[config.mk]
export PLATFORM = ihp-sg13g2
export DESIGN_NAME = ps2_kbd_ctrl
export DESIGN_NICKNAME = d
export VERILOG_FILES = /design/src/rtl/ps2_pkg.sv /design/src/rtl/ps2_frame_rx.sv /design/src/rtl/ps2_kbd_ctrl.sv
export SDC_FILE = /design/constraint.sdc
export NUM_CORES = 1
export LEC_CHECK = 0
export BUFFER_PORTS_ARGS = -buffer_cell sg13g2_buf_2
export CELL_PAD_IN_SITES_DETAIL_PLACEMENT = 1
export CELL_PAD_IN_SITES_GLOBAL_PLACEMENT = 1
export CORE_ASPECT_RATIO = 0.6
export CORE_UTILIZATION = 49
export CTS_CLUSTER_DIAMETER = 100
export DETAILED_ROUTE_END_ITERATION = 16
export PLACE_DENSITY = 0.86
export SLEW_MARGIN = 15
export SYNTH_ARGS = -nofsm -noshare
export SYNTH_HDL_FRONTEND = slang
export SYNTH_SLANG_ARGS = --single-unit
[constraint.sdc]
create_clock -name iCLK -period 1.93 [get_ports iCLK]
set_clock_uncertainty 0.15 [all_clocks]
set_input_delay 0.386 -clock iCLK [delete_from_list [all_inputs] [get_ports iCLK]]
set_output_delay 0.386 -clock iCLK [all_outputs]
set_load 0.1 [all_outputs]
[src/rtl/ps2_pkg.sv]
// ----------------------------------------------------------------------------
// ps2_pkg
// Shared definitions for the PS/2 keyboard controller:
//   - dec_state_t : scan-code decoder FSM states
//   - PFX_*       : set-2 prefix bytes (E0 extended, F0 break, E1 pause)
//   - KEY_*       : Hack keyboard codes for the non-printable keys
//   - ps2_to_hack : set-2 scan code -> Hack key code (0 = unmapped)
//   - apply_shift : shift-dependent remap, only with PS2_SHIFT_MAP_EN defined
// ----------------------------------------------------------------------------
package ps2_pkg;

    typedef enum logic [2:0] {
        ST_IDLE,
        ST_EXT,
        ST_BRK,
        ST_EXT_BRK,
        ST_SKIP
    } dec_state_t;

    localparam logic [7:0] PFX_E0 = 8'hE0;
    localparam logic [7:0] PFX_F0 = 8'hF0;
    localparam logic [7:0] PFX_E1 = 8'hE1;

    localparam logic [7:0] SC_LSHIFT = 8'h12;
    localparam logic [7:0] SC_RSHIFT = 8'h59;

    // Bytes that follow E1 in the pause sequence (E1 14 77 E1 F0 14 F0 77).
    localparam logic [2:0] PAUSE_SKIP = 3'd7;

    localparam logic [15:0] KEY_NONE   = 16'd0;
    localparam logic [15:0] KEY_SPACE  = 16'd32;
    localparam logic [15:0] KEY_ENTER  = 16'd128;
    localparam logic [15:0] KEY_BKSP   = 16'd129;
    localparam logic [15:0] KEY_LEFT   = 16'd130;
    localparam logic [15:0] KEY_UP     = 16'd131;
    localparam logic [15:0] KEY_RIGHT  = 16'd132;
    localparam logic [15:0] KEY_DOWN   = 16'd133;
    localparam logic [15:0] KEY_HOME   = 16'd134;
    localparam logic [15:0] KEY_END    = 16'd135;
    localparam logic [15:0] KEY_PGUP   = 16'd136;
    localparam logic [15:0] KEY_PGDN   = 16'd137;
    localparam logic [15:0] KEY_INSERT = 16'd138;
    localparam logic [15:0] KEY_DELETE = 16'd139;
    localparam logic [15:0] KEY_ESC    = 16'd140;
    localparam logic [15:0] KEY_F1     = 16'd141;

    // Letters come back upper-case and digits plain; the shift build adjusts
    // them afterwards with apply_shift.
    function automatic logic [15:0] ps2_to_hack(input logic [7:0] code,
                                                input logic       ext);
        logic [15:0] k;
        k = KEY_NONE;
        if (ext) begin
            case (code)
                8'h6B: k = KEY_LEFT;
                8'h75: k = KEY_UP;
                8'h74: k = KEY_RIGHT;
                8'h72: k = KEY_DOWN;
                8'h6C: k = KEY_HOME;
                8'h69: k = KEY_END;
                8'h7D: k = KEY_PGUP;
                8'h7A: k = KEY_PGDN;
                8'h70: k = KEY_INSERT;
                8'h71: k = KEY_DELETE;
                default: k = KEY_NONE;
            endcase
        end else begin
            case (code)
                8'h1C: k = 16'd65;  8'h32: k = 16'd66;  8'h21: k = 16'd67;
                8'h23: k = 16'd68;  8'h24: k = 16'd69;  8'h2B: k = 16'd70;
                8'h34: k = 16'd71;  8'h33: k = 16'd72;  8'h43: k = 16'd73;
                8'h3B: k = 16'd74;  8'h42: k = 16'd75;  8'h4B: k = 16'd76;
                8'h3A: k = 16'd77;  8'h31: k = 16'd78;  8'h44: k = 16'd79;
                8'h4D: k = 16'd80;  8'h15: k = 16'd81;  8'h2D: k = 16'd82;
                8'h1B: k = 16'd83;  8'h2C: k = 16'd84;  8'h3C: k = 16'd85;
                8'h2A: k = 16'd86;  8'h1D: k = 16'd87;  8'h22: k = 16'd88;
                8'h35: k = 16'd89;  8'h1A: k = 16'd90;
                8'h45: k = 16'd48;  8'h16: k = 16'd49;  8'h1E: k = 16'd50;
                8'h26: k = 16'd51;  8'h25: k = 16'd52;  8'h2E: k = 16'd53;
                8'h36: k = 16'd54;  8'h3D: k = 16'd55;  8'h3E: k = 16'd56;
                8'h46: k = 16'd57;
                8'h29: k = KEY_SPACE;
                8'h5A: k = KEY_ENTER;
                8'h66: k = KEY_BKSP;
                8'h76: k = KEY_ESC;
                8'h05: k = KEY_F1;          8'h06: k = KEY_F1 + 16'd1;
                8'h04: k = KEY_F1 + 16'd2;  8'h0C: k = KEY_F1 + 16'd3;
                8'h03: k = KEY_F1 + 16'd4;  8'h0B: k = KEY_F1 + 16'd5;
                8'h83: k = KEY_F1 + 16'd6;  8'h0A: k = KEY_F1 + 16'd7;
                8'h01: k = KEY_F1 + 16'd8;  8'h09: k = KEY_F1 + 16'd9;
                8'h78: k = KEY_F1 + 16'd10; 8'h07: k = KEY_F1 + 16'd11;
                default: k = KEY_NONE;
            endcase
        end
        return k;
    endfunction

`ifdef PS2_SHIFT_MAP_EN
    // Letters drop to lower case without shift; digits become ")!@#$%^&*(".
    function automatic logic [15:0] apply_shift(input logic [15:0] k,
                                                input logic        shift);
        logic [15:0] r;
        r = k;
        if (k >= 16'd65 && k <= 16'd90 && !shift) begin
            r = k + 16'd32;
        end else if (k >= 16'd48 && k <= 16'd57 && shift) begin
            case (k)
                16'd48: r = 16'd41;  16'd49: r = 16'd33;  16'd50: r = 16'd64;
                16'd51: r = 16'd35;  16'd52: r = 16'd36;  16'd53: r = 16'd37;
                16'd54: r = 16'd94;  16'd55: r = 16'd38;  16'd56: r = 16'd42;
                default: r = 16'd40;
            endcase
        end
        return r;
    endfunction
`endif

endpackage

[src/rtl/ps2_frame_rx.sv]
// ----------------------------------------------------------------------------
// ps2_frame_rx
// Receives one 11-bit PS/2 frame (start 0, 8 data LSB first, odd parity,
// stop 1) and reports either a good byte or a dropped frame.
//   iCLK, iRST       system clock, synchronous active-high reset
//   iPS2CLK/iPS2DAT  raw asynchronous PS/2 lines
//   byte_data        received byte, valid while byte_vld is high
//   byte_vld         one-cycle pulse, the cycle after the stop-bit edge
//   frame_err        one-cycle pulse on bad parity/stop or on timeout
// ----------------------------------------------------------------------------
module ps2_frame_rx #(
    parameter int TIMEOUT = 50000
) (
    input  logic       iCLK,
    input  logic       iRST,
    input  logic       iPS2CLK,
    input  logic       iPS2DAT,
    output logic [7:0] byte_data,
    output logic       byte_vld,
    output logic       frame_err
);

    localparam int TW = $clog2(TIMEOUT + 1);

    logic [1:0]    clk_sync;
    logic [1:0]    dat_sync;
    logic          clk_prev;
    logic          ps2_fall;
    logic [3:0]    bit_cnt;
    logic [7:0]    shreg;
    logic          par_bit;
    logic [TW-1:0] to_cnt;

    assign ps2_fall  = clk_prev & ~clk_sync[1];
    assign byte_data = shreg;

    // NOTE: all state here uses non-blocking assignments so every flop samples
    // the values from before this edge, independent of statement order.
    always_ff @(posedge iCLK) begin
        if (iRST) begin
            clk_sync  <= 2'b11;
            dat_sync  <= 2'b11;
            clk_prev  <= 1'b1;
            bit_cnt   <= 4'd0;
            shreg     <= 8'd0;
            par_bit   <= 1'b0;
            to_cnt    <= '0;
            byte_vld  <= 1'b0;
            frame_err <= 1'b0;
        end else begin
            clk_sync  <= {clk_sync[0], iPS2CLK};
            dat_sync  <= {dat_sync[0], iPS2DAT};
            clk_prev  <= clk_sync[1];
            byte_vld  <= 1'b0;
            frame_err <= 1'b0;

            if (ps2_fall) begin
                to_cnt <= '0;
                if (bit_cnt == 4'd0) begin
                    // A start bit of 1 is line noise: stay waiting for a real start.
                    if (!dat_sync[1]) bit_cnt <= 4'd1;
                end else if (bit_cnt <= 4'd8) begin
                    shreg   <= {dat_sync[1], shreg[7:1]};
                    bit_cnt <= bit_cnt + 4'd1;
                end else if (bit_cnt == 4'd9) begin
                    par_bit <= dat_sync[1];
                    bit_cnt <= 4'd10;
                end else begin
                    bit_cnt <= 4'd0;
                    if (dat_sync[1] && (^{shreg, par_bit})) byte_vld  <= 1'b1;
                    else                                    frame_err <= 1'b1;
                end
            end else if (bit_cnt != 4'd0) begin
                // Reaching TIMEOUT-1 here means this is the TIMEOUT-th quiet cycle.
                if (to_cnt == TW'(TIMEOUT - 1)) begin
                    bit_cnt   <= 4'd0;
                    to_cnt    <= '0;
                    frame_err <= 1'b1;
                end else begin
                    to_cnt <= to_cnt + 1'b1;
                end
            end else begin
                to_cnt <= '0;
            end
        end
    end

endmodule

[src/rtl/ps2_kbd_ctrl.sv]
// ----------------------------------------------------------------------------
// ps2_kbd_ctrl
// PS/2 set-2 keyboard to Hack keyboard-register bridge.
//   iCLK, iRST       system clock, synchronous active-high reset
//   iPS2CLK/iPS2DAT  raw asynchronous PS/2 lines
//   oKEY             Hack code of the key currently held, 0 when none
//   oSTB             one-cycle pulse whenever oKEY changes
//   oERRCNT          saturating count of dropped frames
// Build option: define PS2_SHIFT_MAP_EN to track left/right shift and emit
// lower-case letters / shifted digit symbols.
// ----------------------------------------------------------------------------
module ps2_kbd_ctrl
    import ps2_pkg::*;
#(
    parameter int TIMEOUT = 50000,
    parameter int ERRW    = 8
) (
    input  logic            iCLK,
    input  logic            iRST,
    input  logic            iPS2CLK,
    input  logic            iPS2DAT,
    output logic [15:0]     oKEY,
    output logic            oSTB,
    output logic [ERRW-1:0] oERRCNT
);

    logic [7:0]  rx_byte;
    logic        rx_vld;
    logic        rx_err;

    dec_state_t  state, state_nxt;
    logic [2:0]  skip_cnt, skip_nxt;
    logic [15:0] key_nxt;
    logic        stb_nxt;
    logic        ev_hit, ev_ext, ev_brk;
    logic [15:0] base_code, make_code, alt_code;
`ifdef PS2_SHIFT_MAP_EN
    logic        shift_l, shift_r, shift_l_nxt, shift_r_nxt;
`endif

    ps2_frame_rx #(.TIMEOUT(TIMEOUT)) u_rx (
        .iCLK      (iCLK),
        .iRST      (iRST),
        .iPS2CLK   (iPS2CLK),
        .iPS2DAT   (iPS2DAT),
        .byte_data (rx_byte),
        .byte_vld  (rx_vld),
        .frame_err (rx_err)
    );

    // State register: decoder state plus the registered key outputs.
    always_ff @(posedge iCLK) begin
        if (iRST) begin
            state    <= ST_IDLE;
            skip_cnt <= 3'd0;
            oKEY     <= KEY_NONE;
            oSTB     <= 1'b0;
`ifdef PS2_SHIFT_MAP_EN
            shift_l  <= 1'b0;
            shift_r  <= 1'b0;
`endif
        end else begin
            state    <= state_nxt;
            skip_cnt <= skip_nxt;
            oKEY     <= key_nxt;
            oSTB     <= stb_nxt;
`ifdef PS2_SHIFT_MAP_EN
            shift_l  <= shift_l_nxt;
            shift_r  <= shift_r_nxt;
`endif
        end
    end

    // Next-state logic: prefixes steer the FSM, anything else ends the code.
    always_comb begin
        // NOTE: default assignment first so no path leaves a variable unassigned,
        // which would otherwise infer a latch.
        state_nxt = state;
        if (rx_vld) begin
            case (state)
                ST_IDLE: begin
                    if      (rx_byte == PFX_E0) state_nxt = ST_EXT;
                    else if (rx_byte == PFX_F0) state_nxt = ST_BRK;
                    else if (rx_byte == PFX_E1) state_nxt = ST_SKIP;
                end
                ST_EXT:     state_nxt = (rx_byte == PFX_F0) ? ST_EXT_BRK : ST_IDLE;
                ST_BRK:     state_nxt = ST_IDLE;
                ST_EXT_BRK: state_nxt = ST_IDLE;
                ST_SKIP:    if (skip_cnt == 3'd1) state_nxt = ST_IDLE;
                default:    state_nxt = ST_IDLE;
            endcase
        end
    end

    // Output logic: turn a completed make/break into the next oKEY value.
    always_comb begin
        key_nxt  = oKEY;
        stb_nxt  = 1'b0;
        skip_nxt = skip_cnt;
        ev_hit   = 1'b0;
`ifdef PS2_SHIFT_MAP_EN
        shift_l_nxt = shift_l;
        shift_r_nxt = shift_r;
`endif
        if (rx_vld) begin
            case (state)
                ST_IDLE: begin
                    if (rx_byte == PFX_E1) skip_nxt = PAUSE_SKIP;
                    else ev_hit = (rx_byte != PFX_E0) && (rx_byte != PFX_F0);
                end
                ST_EXT:     ev_hit = (rx_byte != PFX_F0);
                ST_BRK:     ev_hit = 1'b1;
                ST_EXT_BRK: ev_hit = 1'b1;
                ST_SKIP:    skip_nxt = skip_cnt - 3'd1;
                default:    ev_hit = 1'b0;
            endcase
        end

        ev_ext    = (state == ST_EXT) || (state == ST_EXT_BRK);
        ev_brk    = (state == ST_BRK) || (state == ST_EXT_BRK);
        base_code = ps2_to_hack(rx_byte, ev_ext);
`ifdef PS2_SHIFT_MAP_EN
        make_code = apply_shift(base_code, shift_l | shift_r);
        // A break matches either case so a key pressed before a shift change
        // is still released.
        alt_code  = apply_shift(base_code, ~(shift_l | shift_r));
        if (ev_hit && !ev_ext && rx_byte == SC_LSHIFT) shift_l_nxt = ~ev_brk;
        if (ev_hit && !ev_ext && rx_byte == SC_RSHIFT) shift_r_nxt = ~ev_brk;
`else
        make_code = base_code;
        alt_code  = base_code;
`endif

        if (ev_hit && make_code != KEY_NONE) begin
            if (!ev_brk) begin
                key_nxt = make_code;
                stb_nxt = (make_code != oKEY);
            end else if (oKEY == make_code || oKEY == alt_code) begin
                key_nxt = KEY_NONE;
                stb_nxt = 1'b1;
            end
        end
    end

    always_ff @(posedge iCLK) begin
        if (iRST) begin
            oERRCNT <= '0;
        end else if (rx_err && oERRCNT != '1) begin
            oERRCNT <= oERRCNT + 1'b1;
        end
    end

endmodule

Word-level counts from Yosys, hierarchy flattened
Memories as Yosys holds them, arrays and structs flattened. A register that Yosys moved wholly into a read port is not among the register bits.
Cells that the tools add are included.
{"block": "classes", "n_lt_le_gt_ge": 1, "bitwise": 7, "n_mux": 34, "add_sub_neg": 4, "reduce_logical": 24, "n_eq_ne": 30}
{"operator": "$eq 8x7->1 const B", "count": 10}
{"operator": "$pmux 8 s10", "count": 1}
{"operator": "$mux 16", "count": 3}
{"operator": "$mux 4", "count": 7}
{"operator": "$eq 8x8->1 const B", "count": 3}
{"operator": "$ne 8x8->1 const B", "count": 3}
{"operator": "$add 16x1->16 const B", "count": 1}
{"operator": "$eq 16x16->1", "count": 1}
{"operator": "$eq 16x16->1 const B", "count": 1}
{"operator": "$mux 8", "count": 2}
{"operator": "$ne 16x16->1", "count": 1}
{"operator": "$reduce_bool 16->1", "count": 1}
{"operator": "$mux 3", "count": 5}
{"operator": "$mux 1", "count": 12}
{"operator": "$reduce_and 3->1", "count": 4}
{"operator": "$pmux 3 s3", "count": 1}
{"operator": "$reduce_xor 9->1", "count": 1}
{"operator": "$add 8x1->8 const B", "count": 1}
{"operator": "$eq 3x1->1 const B", "count": 2}
{"operator": "$eq 3x2->1 const B", "count": 2}
{"operator": "$not 1->1", "count": 6}
{"operator": "$pmux 3 s2", "count": 1}
{"operator": "$reduce_bool 2->1", "count": 3}
{"operator": "$reduce_or 5->1", "count": 1}
{"operator": "other kinds (21)", "count": 27}
{"block": "totals", "word_cells": 115, "romBits": 2048, "ff_bits": 67, "mem_count": 1}
{"name": "(no name shown)", "words": 256, "width": 8, "read_ports": 1, "rd_clocked_by_memory_dff": 1, "write_ports": 0, "line": "ps2_pkg.sv:68", "source": "case (code)"}

Depth between registers and ports, before layout
Gate-level depths: netlist (run 1).
{"block": "logic_depth", "word_depth": 8, "mapped_depth": 13, "ltp_nobuf": 9}

Modules after synthesis
From an unflattened synthesis (run 1), not the netlist that was laid out.
{"block": "hier_totals", "cells_unflattened": 573, "area_unflattened_um2": 7995.6}
{"mod": "ps2_kbd_ctrl", "cells_each": 402, "area_per_inst_um2": 4824.1, "seq_area_each_um2": 1126.7, "n_inst": 1}
{"mod": "ps2_frame_rx", "cells_each": 171, "area_per_inst_um2": 3171.5, "seq_area_each_um2": 1763.6, "n_inst": 1}

Worst setup path after synthesis (run 1)
OpenSTA, ideal clock, no wires.
{"block": "synth_timing", "path_type": "register to register", "from": "reg oKEY[3]", "to": "reg oKEY[1]", "arrival_ns": 1.581, "path_buffers": 2, "stages_incl_launch_ff": 10, "required_time_ns": 1.659, "period_less_slack_ns": 1.852, "setup_slack_ns": 0.078, "cell_sequence": "dfrbpq_1 -> buf_1 -> nor3_1 -> and2_1 -> nor4_1 -> nand4_1 -> a221oi_1 -> o21ai_1 -> buf_2 -> a21o_1"}
{"block": "synth_between", "elab_chain_cells": 3}
{"item": "start, declared", "line": "ps2_kbd_ctrl.sv:22", "source": "output logic [15:0] oKEY,"}
{"item": "start signal, assigned", "line": "ps2_kbd_ctrl.sv:65", "source": "oKEY <= key_nxt;"}
{"item": "$eq 16x16->1", "line": "ps2_kbd_ctrl.sv:138", "source": "end else if (oKEY == make_code || oKEY == alt_code) begin"}
{"item": "$ne 2x1->1 (no source line)"}
{"item": "$reduce_and 2->1 (no source line)"}
Every way passes these cells.
A chain may end at the register's enable or synchronous reset.

==> impl_results.md, run 1 <==
- Measured slew at the worst slew-check pin: 0.466 ns
- Minimum clock period: 2.25 ns
- Sw Ratio: 18.2%
- MaxCap Viol Count: 0
- Post-synth top area cell: dfrbpq_1
- Startpoint Class: flop
- Number of buffers on the longest clock path: 2
- Final period util: 117%
- H-Tree Depth: 4
- Die area: 30200 um2
- Filler Cells Inserted: 1305
- Fin area: 12000 um2
- Seq pwr share: 48.6%
- Leakage: 329 nW
- Post-route ant nets: 0
- Clock buffer count from CTS: 17
- # IOs: 29
- Combinational fraction of design power: 3.0%
- Pin count of the biggest net entering global routing: 17
- Cell variety after synth: 34
- Vias in the first global route: 6347
- Fmax: 444 MHz
- Pwr dens: 321 nW/um2
- Ys Warns: 1
- Final hold vios: 0
- Worst-path fanout max: 8
- Placed standard-cell area: 10300 um2
- Register area: 3290 um2
- CTS Hold Bufs: 0
- Worst skew pair latency: 0.31 ns
- GRT overflow: 0
- Syn-to-layout area delta: 29.3%
- Initial antenna violation count: 0
- First-pass GRT wire length: 48300 um
- Slew Viols, Final: 0
- Clk sinks: 67
- Post-synthesis cell count: 703
- CP arrival: 2.21 ns
- Req. time, crit path: 1.89 ns
- Synth Cell Area: 9300 um2
- RSZ-0062 raised after global routing: yes
- Psw: 0.704 mW
- DRC: 0
- Final WL: 38400 um
- Wire per inst: 41.4 um
- Final worst slack: -0.325 ns
- CP endpoint kind: flop
- Run status: finished with violations
- DRT Pass-1 Iters: 6
- P_int: 3.15 mW
- # rows: 27
- DP HPWL: 21800 um
- Part of the Yosys area used for sequential elements: 35.3%
- Initial Util: 51.3%
- Most used DFF post-synth: dfrbpq_1
- Max-fanout violation count: 1
- CTS tree: built
- Gr usage total: 14.4%
- # nets final: 920
- Die Y: 142 um
- FF+latch count, synth: 67
- Ranking of synthesized cells by area: dfrbpq_1, nor2_1, o21ai_1
- Critical path class: reg2reg
- Ant. Diodes: 0
- TAP cells: 0
- Clock slew at reported path FFs: 0.03 ns
- Clock power share: 48.4%
- Hold Path Class: in2reg
- Port-buffer cells: 20
- Share of layout cells above drive strength 1: 16.5%
- Multi-input logic area: 5560 um2
- Failing checks: max-fanout violations, negative setup slack
- Area share of the largest cell type after synthesis: 35.3%
- Initial DRC Count: 975
- Vias per cell: 7.65
- IR Drop Worst-Case VDD: 8.17 mV
- Root Buffer: buf_8
- Worst hold slack: 0.101 ns
- Routed vias: 7095
- # setup viols final: 18
- Worst slew margin: 81.4%
- Syn_area_per_cell: 13.2 um2
- Core box area: 18100 um2
- Die span in x: 213 um
- GPL Wtd Cong: 0.587
final timing paths:
kind / end / startpoint / slack, ns / cells after the start
min: u_rx.clk_sync[0] / iPS2CLK / 0.10 / 2
max: flop / u_rx.bit_cnt[2] / -0.32 / 11
max reg2reg: flop / u_rx.bit_cnt[2] / -0.32 / 11
min reg2reg: u_rx.dat_sync[1] / u_rx.dat_sync[0] / 0.14 / 1
per-layer routing:
layer / vias to the layer above / track usage (%) / routed length, um
Metal5: - / 0.522 / 926
Metal4: 92 / 1.50 / 5480
Metal3: 811 / 22.6 / 15900
Metal2: 3346 / 34.4 / 16100
Metal1: 2846 / - / -
critical path: stages, from the launching register on:
cell and delay, ns:
dfrbpq_2 0.19, nor3_2 0.14, buf_2 0.12, xnor2_1 0.17, buf_4 0.18, nand2_2 0.08
buf_2 0.16, mux2_1 0.25, a21oi_1 0.08, o21ai_1 0.13, a22oi_1 0.11, a221oi_1 0.27
cells by family after synthesis:
kind of cell              Yosys count  synth area share (%)
other                               2                 0.156
AOI/OAI and AO/OA                 163                  18.4
xor gates and xnor gates           41                  6.40
DFF                                67                  35.3
buffers and inverters              93                  7.59
and+or+nand+nor                   329                  30.6
muxes                               8                  1.56
synthesized netlist by cell type, types with 4 or more instances:
| cell type | count |
|---|---|
| mux2_1 | 8 |
| a22oi_1 | 17 |
| inv_1 | 22 |
| nor3_1 | 32 |
| or2_1 | 14 |
| buf_2 | 11 |
| a21o_1 | 28 |
| nor4_1 | 19 |
| xnor2_1 | 22 |
| nand3_1 | 33 |
| dfrbpq_1 | 67 |
| nor2b_1 | 14 |
| nor2_1 | 105 |
| nand3b_1 | 4 |
| a221oi_1 | 18 |
| inv_2 | 4 |
| nand2b_1 | 16 |
| and2_1 | 10 |
| nand4_1 | 20 |
| and3_1 | 6 |
| a21oi_1 | 40 |
| buf_1 | 48 |
| xor2_1 | 19 |
| buf_4 | 6 |
| o21ai_1 | 59 |
| nand2_1 | 49 |
layout by cell type (no fill, tap or decap), drive strengths merged:
cell type  Yosys  routed
a21o          28      28
a21oi         41      41
a221oi        18      18
a22oi         17      17
and2          10      10
and3           6       6
and4           3       3
buf           65     203
dfrbpq        67      67
inv           28      41
mux2           8       8
nand2         51      51
nand2b        16      16
nand3         33      33
nand3b         4       4
nand4         20      20
nor2         105     105
nor2b         14      14
nor3          33      33
nor4          19      19
o21ai         59      59
or2           14      14
or4            1       1
tiehi          1      67
tielo          1       8
xnor2         22      22
xor2          19      19
layout make-up:
class / count / share of cell area, %
timing repair buffer: 186 / 13.5
clock buffer: 17 / 6.23
inverter: 28 / 1.49
multi-input combinational: 541 / 46.2
tie: 75 / 4.53
clock inverter: 13 / 0.588
sequential: 67 / 27.4
power by group through the flow:
stage	Sequential (mW)	Clock, mW	Combinational [mW]
4_1_cts	1.88	1.83	0.0950
5_1_grt	1.88	1.93	0.121
6_report	1.88	1.87	0.116
3_3_place_gp	1.89	0	0.0891
2_1_floorplan	1.89	0	0.0746
3_5_place_dp	1.89	0	0.0909
stage by stage:
step | instances | worst slack, ns | util, % | TNS (ns) | total power, mW
finish | 927 | -0.325 | 66.4 | -3.64 | 3.86
global route | 927 | -0.490 | 66.4 | -4.74 | 3.93
CTS | 895 | -0.0458 | 63.3 | -0.0840 | 3.80
detailed placement | 837 | -0.216 | 56.7 | -1.30 | 1.98
global placement | 837 | -0.102 | 56.7 | -0.102 | 1.98
floorplan | 776 | 0.0775 | - | 0 | 1.97
repair_timing:
item | in CTS | in global routing
cloned | 0 | 0
endpoints found under the setup margin | 17 | 34
setup buffers | 28 | 36
pin swaps | 22 | 47
gates resized for setup | 41 | 60
No activity file was read; power rests on OpenSTA's default activity.
==> run 2, diff against run 1 <==
- ABC_AREA: not set -> 1
- CORE_UTILIZATION: 49 -> 48
- PLACE_DENSITY: 0.86 -> 0.85
- RECOVER_POWER: not set -> 100
==> run 2 against run 1 <==
The run still ends with max-fanout violations, negative setup slack unresolved. Global-route usage is 5.1 points lower. Count of clock-buffer cells in the layout stayed put. First-iteration DRC count is 56% lower. Register-to-register slack better by 0.23 ns. Worst setup slack better by 0.23 ns. Via count is 31% lower. Routed wire length is 41% lower.
==> impl_results.md, run 2 <==
- Run status: finished with violations
- Failing checks: max-fanout violations, negative setup slack
- Routed wl Metal3: 8830 um
- Combinational fraction of design power: 2.2%
- Metal4 WL: 1310 um
- FF+latch count, synth: 67
- Post-synth top area cell: dfrbpq_1
- Syn-to-layout area delta: 30.1%
- P_int: 3.15 mW
- Pwr dens: 362 nW/um2
- DR top layer: Metal5
- Die area: 27300 um2
- Cell variety after synth: 35
- Commonest non-fill, non-tap cell in the layout: buf_1
- Post-synthesis mux area share: 0%
- Die Y: 135 um
- Final WL: 22800 um
- Measured slew at the worst slew-check pin: 0.270 ns
- Syn_area_per_cell: 13.6 um2
- Worst skew pair latency: 0.30 ns
- Initial Util: 49.0%
- IR Drop Worst-Case VDD: 7.94 mV
- DRT Pass-1 Iters: 5
- Post-synthesis cell count: 590
- R2r startpoint: u_rx.byte_data[6]
- Clock slew at reported path FFs: 0.03 ns
- Post-route ant nets: 0
- CTS tree: built
- Xor/xnor share of the synthesized area: 2.71%
- Sw Ratio: 16.8%
- Vias per cell: 6.14
- DP HPWL: 13700 um
- Most used DFF post-synth: dfrbpq_1
- Hold Path Class: in2reg
- Worst Hold Depth: 2
- Simple logic cell fraction of the synthesized area: 35.1%
- Minimum clock period: 2.03 ns
- Final hold vios: 0
- Max-fanout violation count: 1
- GRT overflow: 0
- RR Endpoint: oKEY[0]
- Vias in the first global route: 4574
- # IOs: 29
- # rows: 26
- GPL Wtd Cong: 0.540
- Critical path class: reg2reg
- Final worst slack: -0.0963 ns
- TAP cells: 0
- DRT Metal2 WL: 12600 um
- Ant. Diodes: 0
- Worst-path fanout max: 4
- Post-synth top cells: nand2_1, dfrbpq_1, nor2_1, inv_1, a21oi_1
- Slew Viols, Final: 0
- Main combinational cell family by area after synthesis: simple AND/OR/NAND/NOR gates
- Wire per inst: 28.4 um
- Seq pwr share: 49.6%
- Clock buffer count from CTS: 17
- Initial DRC Count: 429
- H-Tree Depth: 4
- Hold EP: u_rx.dat_sync[0]
- Area share of the largest cell type after synthesis: 40.9%
- Most frequent cells in the layout: buf_1, tiehi, inv_1
- Clk sinks: 67
- Post-synthesis compound-gate area fraction: 10.7%
- RSZ-0062 raised after global routing: yes
- FF-to-FF setup slack: -0.1 ns
- CP endpoint kind: flop
- CP arrival: 2.04 ns
- Synth Cell Area: 8030 um2
- Clock power share: 48.2%
- Gr usage total: 9.28%
- Design Power: 3.78 mW
- Final period util: 105%
- Core box area: 16400 um2
- Number of buffers on the longest clock path: 2
- First-pass GRT wire length: 29200 um
- Part of the Yosys area used for sequential elements: 40.9%
- Psw: 0.637 mW
- # setup viols final: 16
- MaxCap Viol Count: 0
- # nets final: 794
- R2R depth: 15
- Startpoint Class: flop
- Ranking of synthesized cells by area: dfrbpq_1, nand2_1, nor2_1
- Finished Core Util: 63.8%
- Ys Warns: 1
- Die span in x: 202 um
- Req. time, crit path: 1.94 ns
- Leakage: 338 nW
- Routed vias: 4921
- DRC: 0
- Worst slew margin: 89.2%
- Share of layout cells above drive strength 1: 25.5%
- Fmax: 494 MHz
- Initial antenna violation count: 0
- Pin count of the biggest net entering global routing: 17
- Worst Hold Launch: iPS2DAT
- Most frequent cell after synthesis: nand2_1
- Port-buffer cells: 20
- Root Buffer: buf_8
-- run 2: cell count changes after synthesis, moves of 27 or more --
cell | previous run | this run
o21ai_1 | 59 | 25
inv_1 | 22 | 53
buf_1 | 48 | 13
nor2_1 | 105 | 67
nand2_1 | 49 | 86
a21o_1 | 28 | 1
-- run 2: cell type report --
class                   count  area (um2)
flip-flops and latches     67        3300
tie cells                  75         544
inverters                  66         417
fillers                  1162        5930
clock inverters            13        70.8
multi-input cells         424        4150
repair buffers            139        1200
clock buffers              17         749
-- run 2: per-layer routing --
layer,track usage (%),vias up
Metal1,-,2311
Metal2,24.1,2384
Metal3,14.3,218
Metal4,0.0514,8
Metal5,0,-
-- run 2: per-stage QoR --
stage	setup slack [ns]	setup TNS [ns]	std cells	hold slack, ns	instance area (um2)
2_1_floorplan	0.137	0	663	0.0956	8560
3_3_place_gp	0.0131	0	692	0.108	8640
3_5_place_dp	-0.132	-0.766	692	0.112	8640
4_1_cts	0.00293	0	736	0.0994	9600
5_1_grt	-0.160	-2.25	801	0.0932	10400
6_report	-0.0963	-0.918	801	0.108	10400
-- run 2: power by group through the flow --
stage | sequential [mW] | combinational [mW] | clock (mW)
CTS | 1.88 | 0.0721 | 1.82
global placement | 1.89 | 0.0696 | 0
floorplan | 1.89 | 0.0655 | 0
finish | 1.88 | 0.0829 | 1.82
global route | 1.88 | 0.0895 | 1.90
detailed placement | 1.89 | 0.0711 | 0
-- run 2: critical path, cell delays in order (launching register included) --
cell and delay [ns]:
dfrbpq_2 0.23, nand2_2 0.09, nor2_2 0.13, buf_8 0.11
nand4_1 0.15, nand3_1 0.11, o21ai_1 0.15, nand2_1 0.09
nand3b_1 0.11, nor2_2 0.08, nand3_1 0.13, nand2_2 0.07
nand2_2 0.09, buf_8 0.11, nand2_2 0.04, a21oi_2 0.06
-- run 2: cell families after synthesis --
kind of cell              count (synthesis)
DFF                                      67
and+or+nand+nor                         321
other                                     2
AOI/OAI and AO/OA                        88
xor gates and xnor gates                 15
buffers and inverters                    97
-- run 2: what timing repair did --
action,CTS,global route
hold buffers,0,0
setup buffers,14,66
endpoints found under the setup margin,16,21
gates resized for setup,5,81
pin swaps,8,52
-- run 2: worst max path at each step --
stage	startpoint	slack, ns	cells after the start	end
floorplan	oERRCNT[0]	0.14	13	oERRCNT[4]
global placement	u_rx.byte_data[7]	0.01	16	oKEY[3]
detailed placement	u_rx.byte_data[7]	-0.13	16	oKEY[1]
CTS	u_rx.byte_data[7]	0.003	17	oKEY[1]
global route	u_rx.bit_cnt[2]	-0.16	15	flop
finish	u_rx.byte_data[6]	-0.1	15	oKEY[0]
==> run 3, diff against run 2 <==
- CORE_MARGIN: not set -> 24
- CORE_UTILIZATION: 48 -> 47
- PLACE_DENSITY: 0.85 -> 0.86
- SKIP_CTS_REPAIR_TIMING: not set -> 1
- SYNTH_HIERARCHICAL: not set -> 1
==> run 3 against run 2 <==
The flow still finishes with violations (max-fanout violations, negative setup slack). Routed wire length down 8.8%. Global-route usage down 1.4 points. Cell count decreased by 3.0%. Sequential cell count shrank 8. Worst hold slack worse by 0.0076 ns. Count of clock-buffer cells in the layout unchanged. First-iteration DRC count shrank 19%. Sequential share of layout area decreased by 1.4 points. Cell area is 8.0% lower. Critical path type unchanged. Largest cell class unchanged. Largest power group is now the clock network.
==> impl_results.md, run 3 <==
- Run status: finished with violations
- Failing checks: max-fanout violations, negative setup slack
- Max-fanout violation count: 1
- Post-route ant nets: 0
- R2R depth: 16
- Req. time, crit path: 1.95 ns
- Most frequent cells in the layout: nand2_1, inv_1, buf_1
- Syn_area_per_cell: 12.4 um2
- Pre-CTS setup slack: -0.0696 ns
- TAP cells: 0
- Crit path cell chain: buf_1 -> nand2_2 -> nor2_2 -> a22oi_1 -> a21oi_1 -> nand2_1 -> nand2_2 -> buf_1 -> buf_1 -> buf_1 -> buf_1 -> buf_1 -> buf_1 -> buf_1 -> nand2_1 -> a21oi_2
- Finished Core Util: 62.1%
- Die span in x: 212 um
- Initial antenna violation count: 0
- H-Tree Depth: 4
- Clock slew at reported path FFs: 0.03 ns
- Seq pwr share: 47.6%
- Cell variety after synth: 33
- Wire per inst: 26.7 um
- Final period util: 103%
- Gr usage total: 7.90%
- Worst Hold Launch: iPS2DAT
- Share of layout cells above drive strength 1: 18.8%
- P_int: 2.91 mW
- Worst hold slack: 0.100 ns
- Worst skew pair latency: 0.29 ns
- DP HPWL: 13800 um
- Worst slew margin: 83.1%
- Port-buffer cells: 20
- Final worst slack: -0.0622 ns
- Psw: 0.561 mW
- Commonest non-fill, non-tap cell in the layout: nand2_1
- Final WL: 20800 um
- Filler Cells Inserted: 1146
- GPL Wtd Cong: 0.528
- Startpoint Class: flop
- Critical path origin: u_rx/byte_data[1]
- Hold Path Class: in2reg
- R2r startpoint: u_rx/byte_data[1]
- Ys Warns: 4
- MaxCap Viol Count: 0
- CP arrival: 2.01 ns
- Multi-input logic area: 4050 um2
- Most used DFF post-synth: dfrbpq_1
- # setup viols final: 8
- Fmax: 502 MHz
- CP endpoint kind: flop
- Final hold vios: 0
- Metal4 WL: 941 um
- FF+latch count, synth: 59
- Worst-path fanout max: 8
- Ant. Diodes: 0
- Number of buffers on the longest clock path: 2
- Critical path's most frequent cell: buf_1
- Minimum clock period: 1.99 ns
- # rows: 25
- IR Drop Worst-Case VDD: 12.7 mV
- Root Buffer: buf_8
- Die area: 31000 um2
- Slew Viols, Final: 0
- Worst path slowest cell: dfrbpq_2
- Core box area: 15500 um2
- First-pass GRT wire length: 28800 um
- Critical path's largest stage delay: 0.25 ns
- Post-synth top area cell: dfrbpq_1
- Clock power share: 50.1%
- Part of the Yosys area used for sequential elements: 38.2%
- # IOs: 29
- Routed wl Metal3: 8800 um
- Ranking of synthesized cells by area: dfrbpq_1, nand2_1, nor2_1
- Vias in the first global route: 4513
- Biggest register: u_rx/to_cnt
- Critical path class: reg2reg
- Post-synth top cells: nand2_1, nor2_1, inv_1, dfrbpq_1, a21oi_1
- Placed standard-cell area: 8330 um2
- Post-synthesis cell count: 608
- Pin count of the biggest net entering global routing: 17
- Vias per cell: 5.98
- Initial Util: 48.9%
- Clk sinks: 59
- Worst Hold Depth: 2
- GRT overflow: 0
- Register area: 2900 um2
- Most frequent cell after synthesis: nand2_1
- Sw Ratio: 16.2%
- Clock buffer count from CTS: 17
- CTS tree: built
- Syn-to-layout area delta: 27.1%
- RSZ-0062 raised after global routing: yes
- Die Y: 146 um
- Area share of the largest cell type after synthesis: 38.2%
- Max reg flops: 16
- Measured slew at the worst slew-check pin: 0.423 ns
- Synth Cell Area: 7560 um2
- DRT Pass-1 Iters: 4
- Combinational fraction of design power: 2.3%
- Leakage: 325 nW
- Initial DRC Count: 346
- DRT Metal2 WL: 11000 um
- Fin area: 9600 um2
- Routed vias: 4647
- Fin Setup TNS: -0.197 ns
- # nets final: 778
- Pwr dens: 361 nW/um2
- DRC: 0
## run 3: changes by cell type after synthesis, sizes merged, moves of 4 or more
| cell | before | now |
|---|---|---|
| a21oi | 52 | 64 |
| a221oi | 5 | 1 |
| buf | 31 | 21 |
| dfrbpq | 67 | 59 |
| inv | 66 | 79 |
| nand2 | 113 | 151 |
| nand2b | 18 | 11 |
| nand3 | 30 | 37 |
| nand3b | 4 | 0 |
| nand4 | 12 | 5 |
| nor2 | 84 | 89 |
| o21ai | 25 | 19 |
| xor2 | 5 | 1 |
## run 3: final timing paths
path                           end  slack (ns)
setup / recovery           oKEY[2]       -0.06
hold / removal    u_rx/dat_sync[0]        0.10
setup reg to reg           oKEY[2]       -0.06
hold reg to reg   u_rx/dat_sync[1]        0.12
## run 3: area by class of cell
| class | count | share of cell area (%) |
|---|---|---|
| tie | 67 | 5.06 |
| multi-input combinational | 446 | 42.2 |
| sequential | 59 | 30.2 |
| clock inverter | 5 | 0.283 |
| clock buffer | 17 | 7.80 |
| inverter | 79 | 5.03 |
| timing repair buffer | 104 | 9.41 |
## run 3: routing by layer
metal	vias up	global-route usage [%]	part of all wire, %
Metal2	2219	19.1	53
Metal5	-	0	0.32
Metal3	171	13.1	42
Metal4	7	0.0142	4.5
Metal1	2250	-	-
## run 3: cells by family after synthesis
kind of cell / count (synthesis) / synth area share (%)
AOI/OAI and AO/OA: 90 / 11.8
xor gates and xnor gates: 12 / 2.30
buffers and inverters: 100 / 9.53
DFF: 59 / 38.2
other: 3 / 0.288
and+or+nand+nor: 344 / 37.8
## run 3: critical path, delay by kind of cell, from the launching register on
kind	cells	cell delay, ns
buffers and inverters	8	0.59
flip-flops	1	0.25
AND/OR/NAND/NOR	5	0.50
AO/OA/AOI/OAI	3	0.36
## run 3: power by group through the flow
stage | clock network (mW) | logic [mW] | registers, mW
after floorplan | 0 | 0.0629 | 1.67
after global placement | 0 | 0.0698 | 1.67
after detailed placement | 0 | 0.0714 | 1.67
after CTS | 1.75 | 0.0723 | 1.65
after global routing | 1.82 | 0.0865 | 1.65
final | 1.74 | 0.0791 | 1.65
## run 3: through the flow
| stage | cells | total power, mW |
|---|---|---|
| after global placement | 713 | 1.74 |
| after global routing | 777 | 3.56 |
| final | 777 | 3.47 |
| after detailed placement | 713 | 1.74 |
| after floorplan | 672 | 1.73 |
| after CTS | 735 | 3.48 |
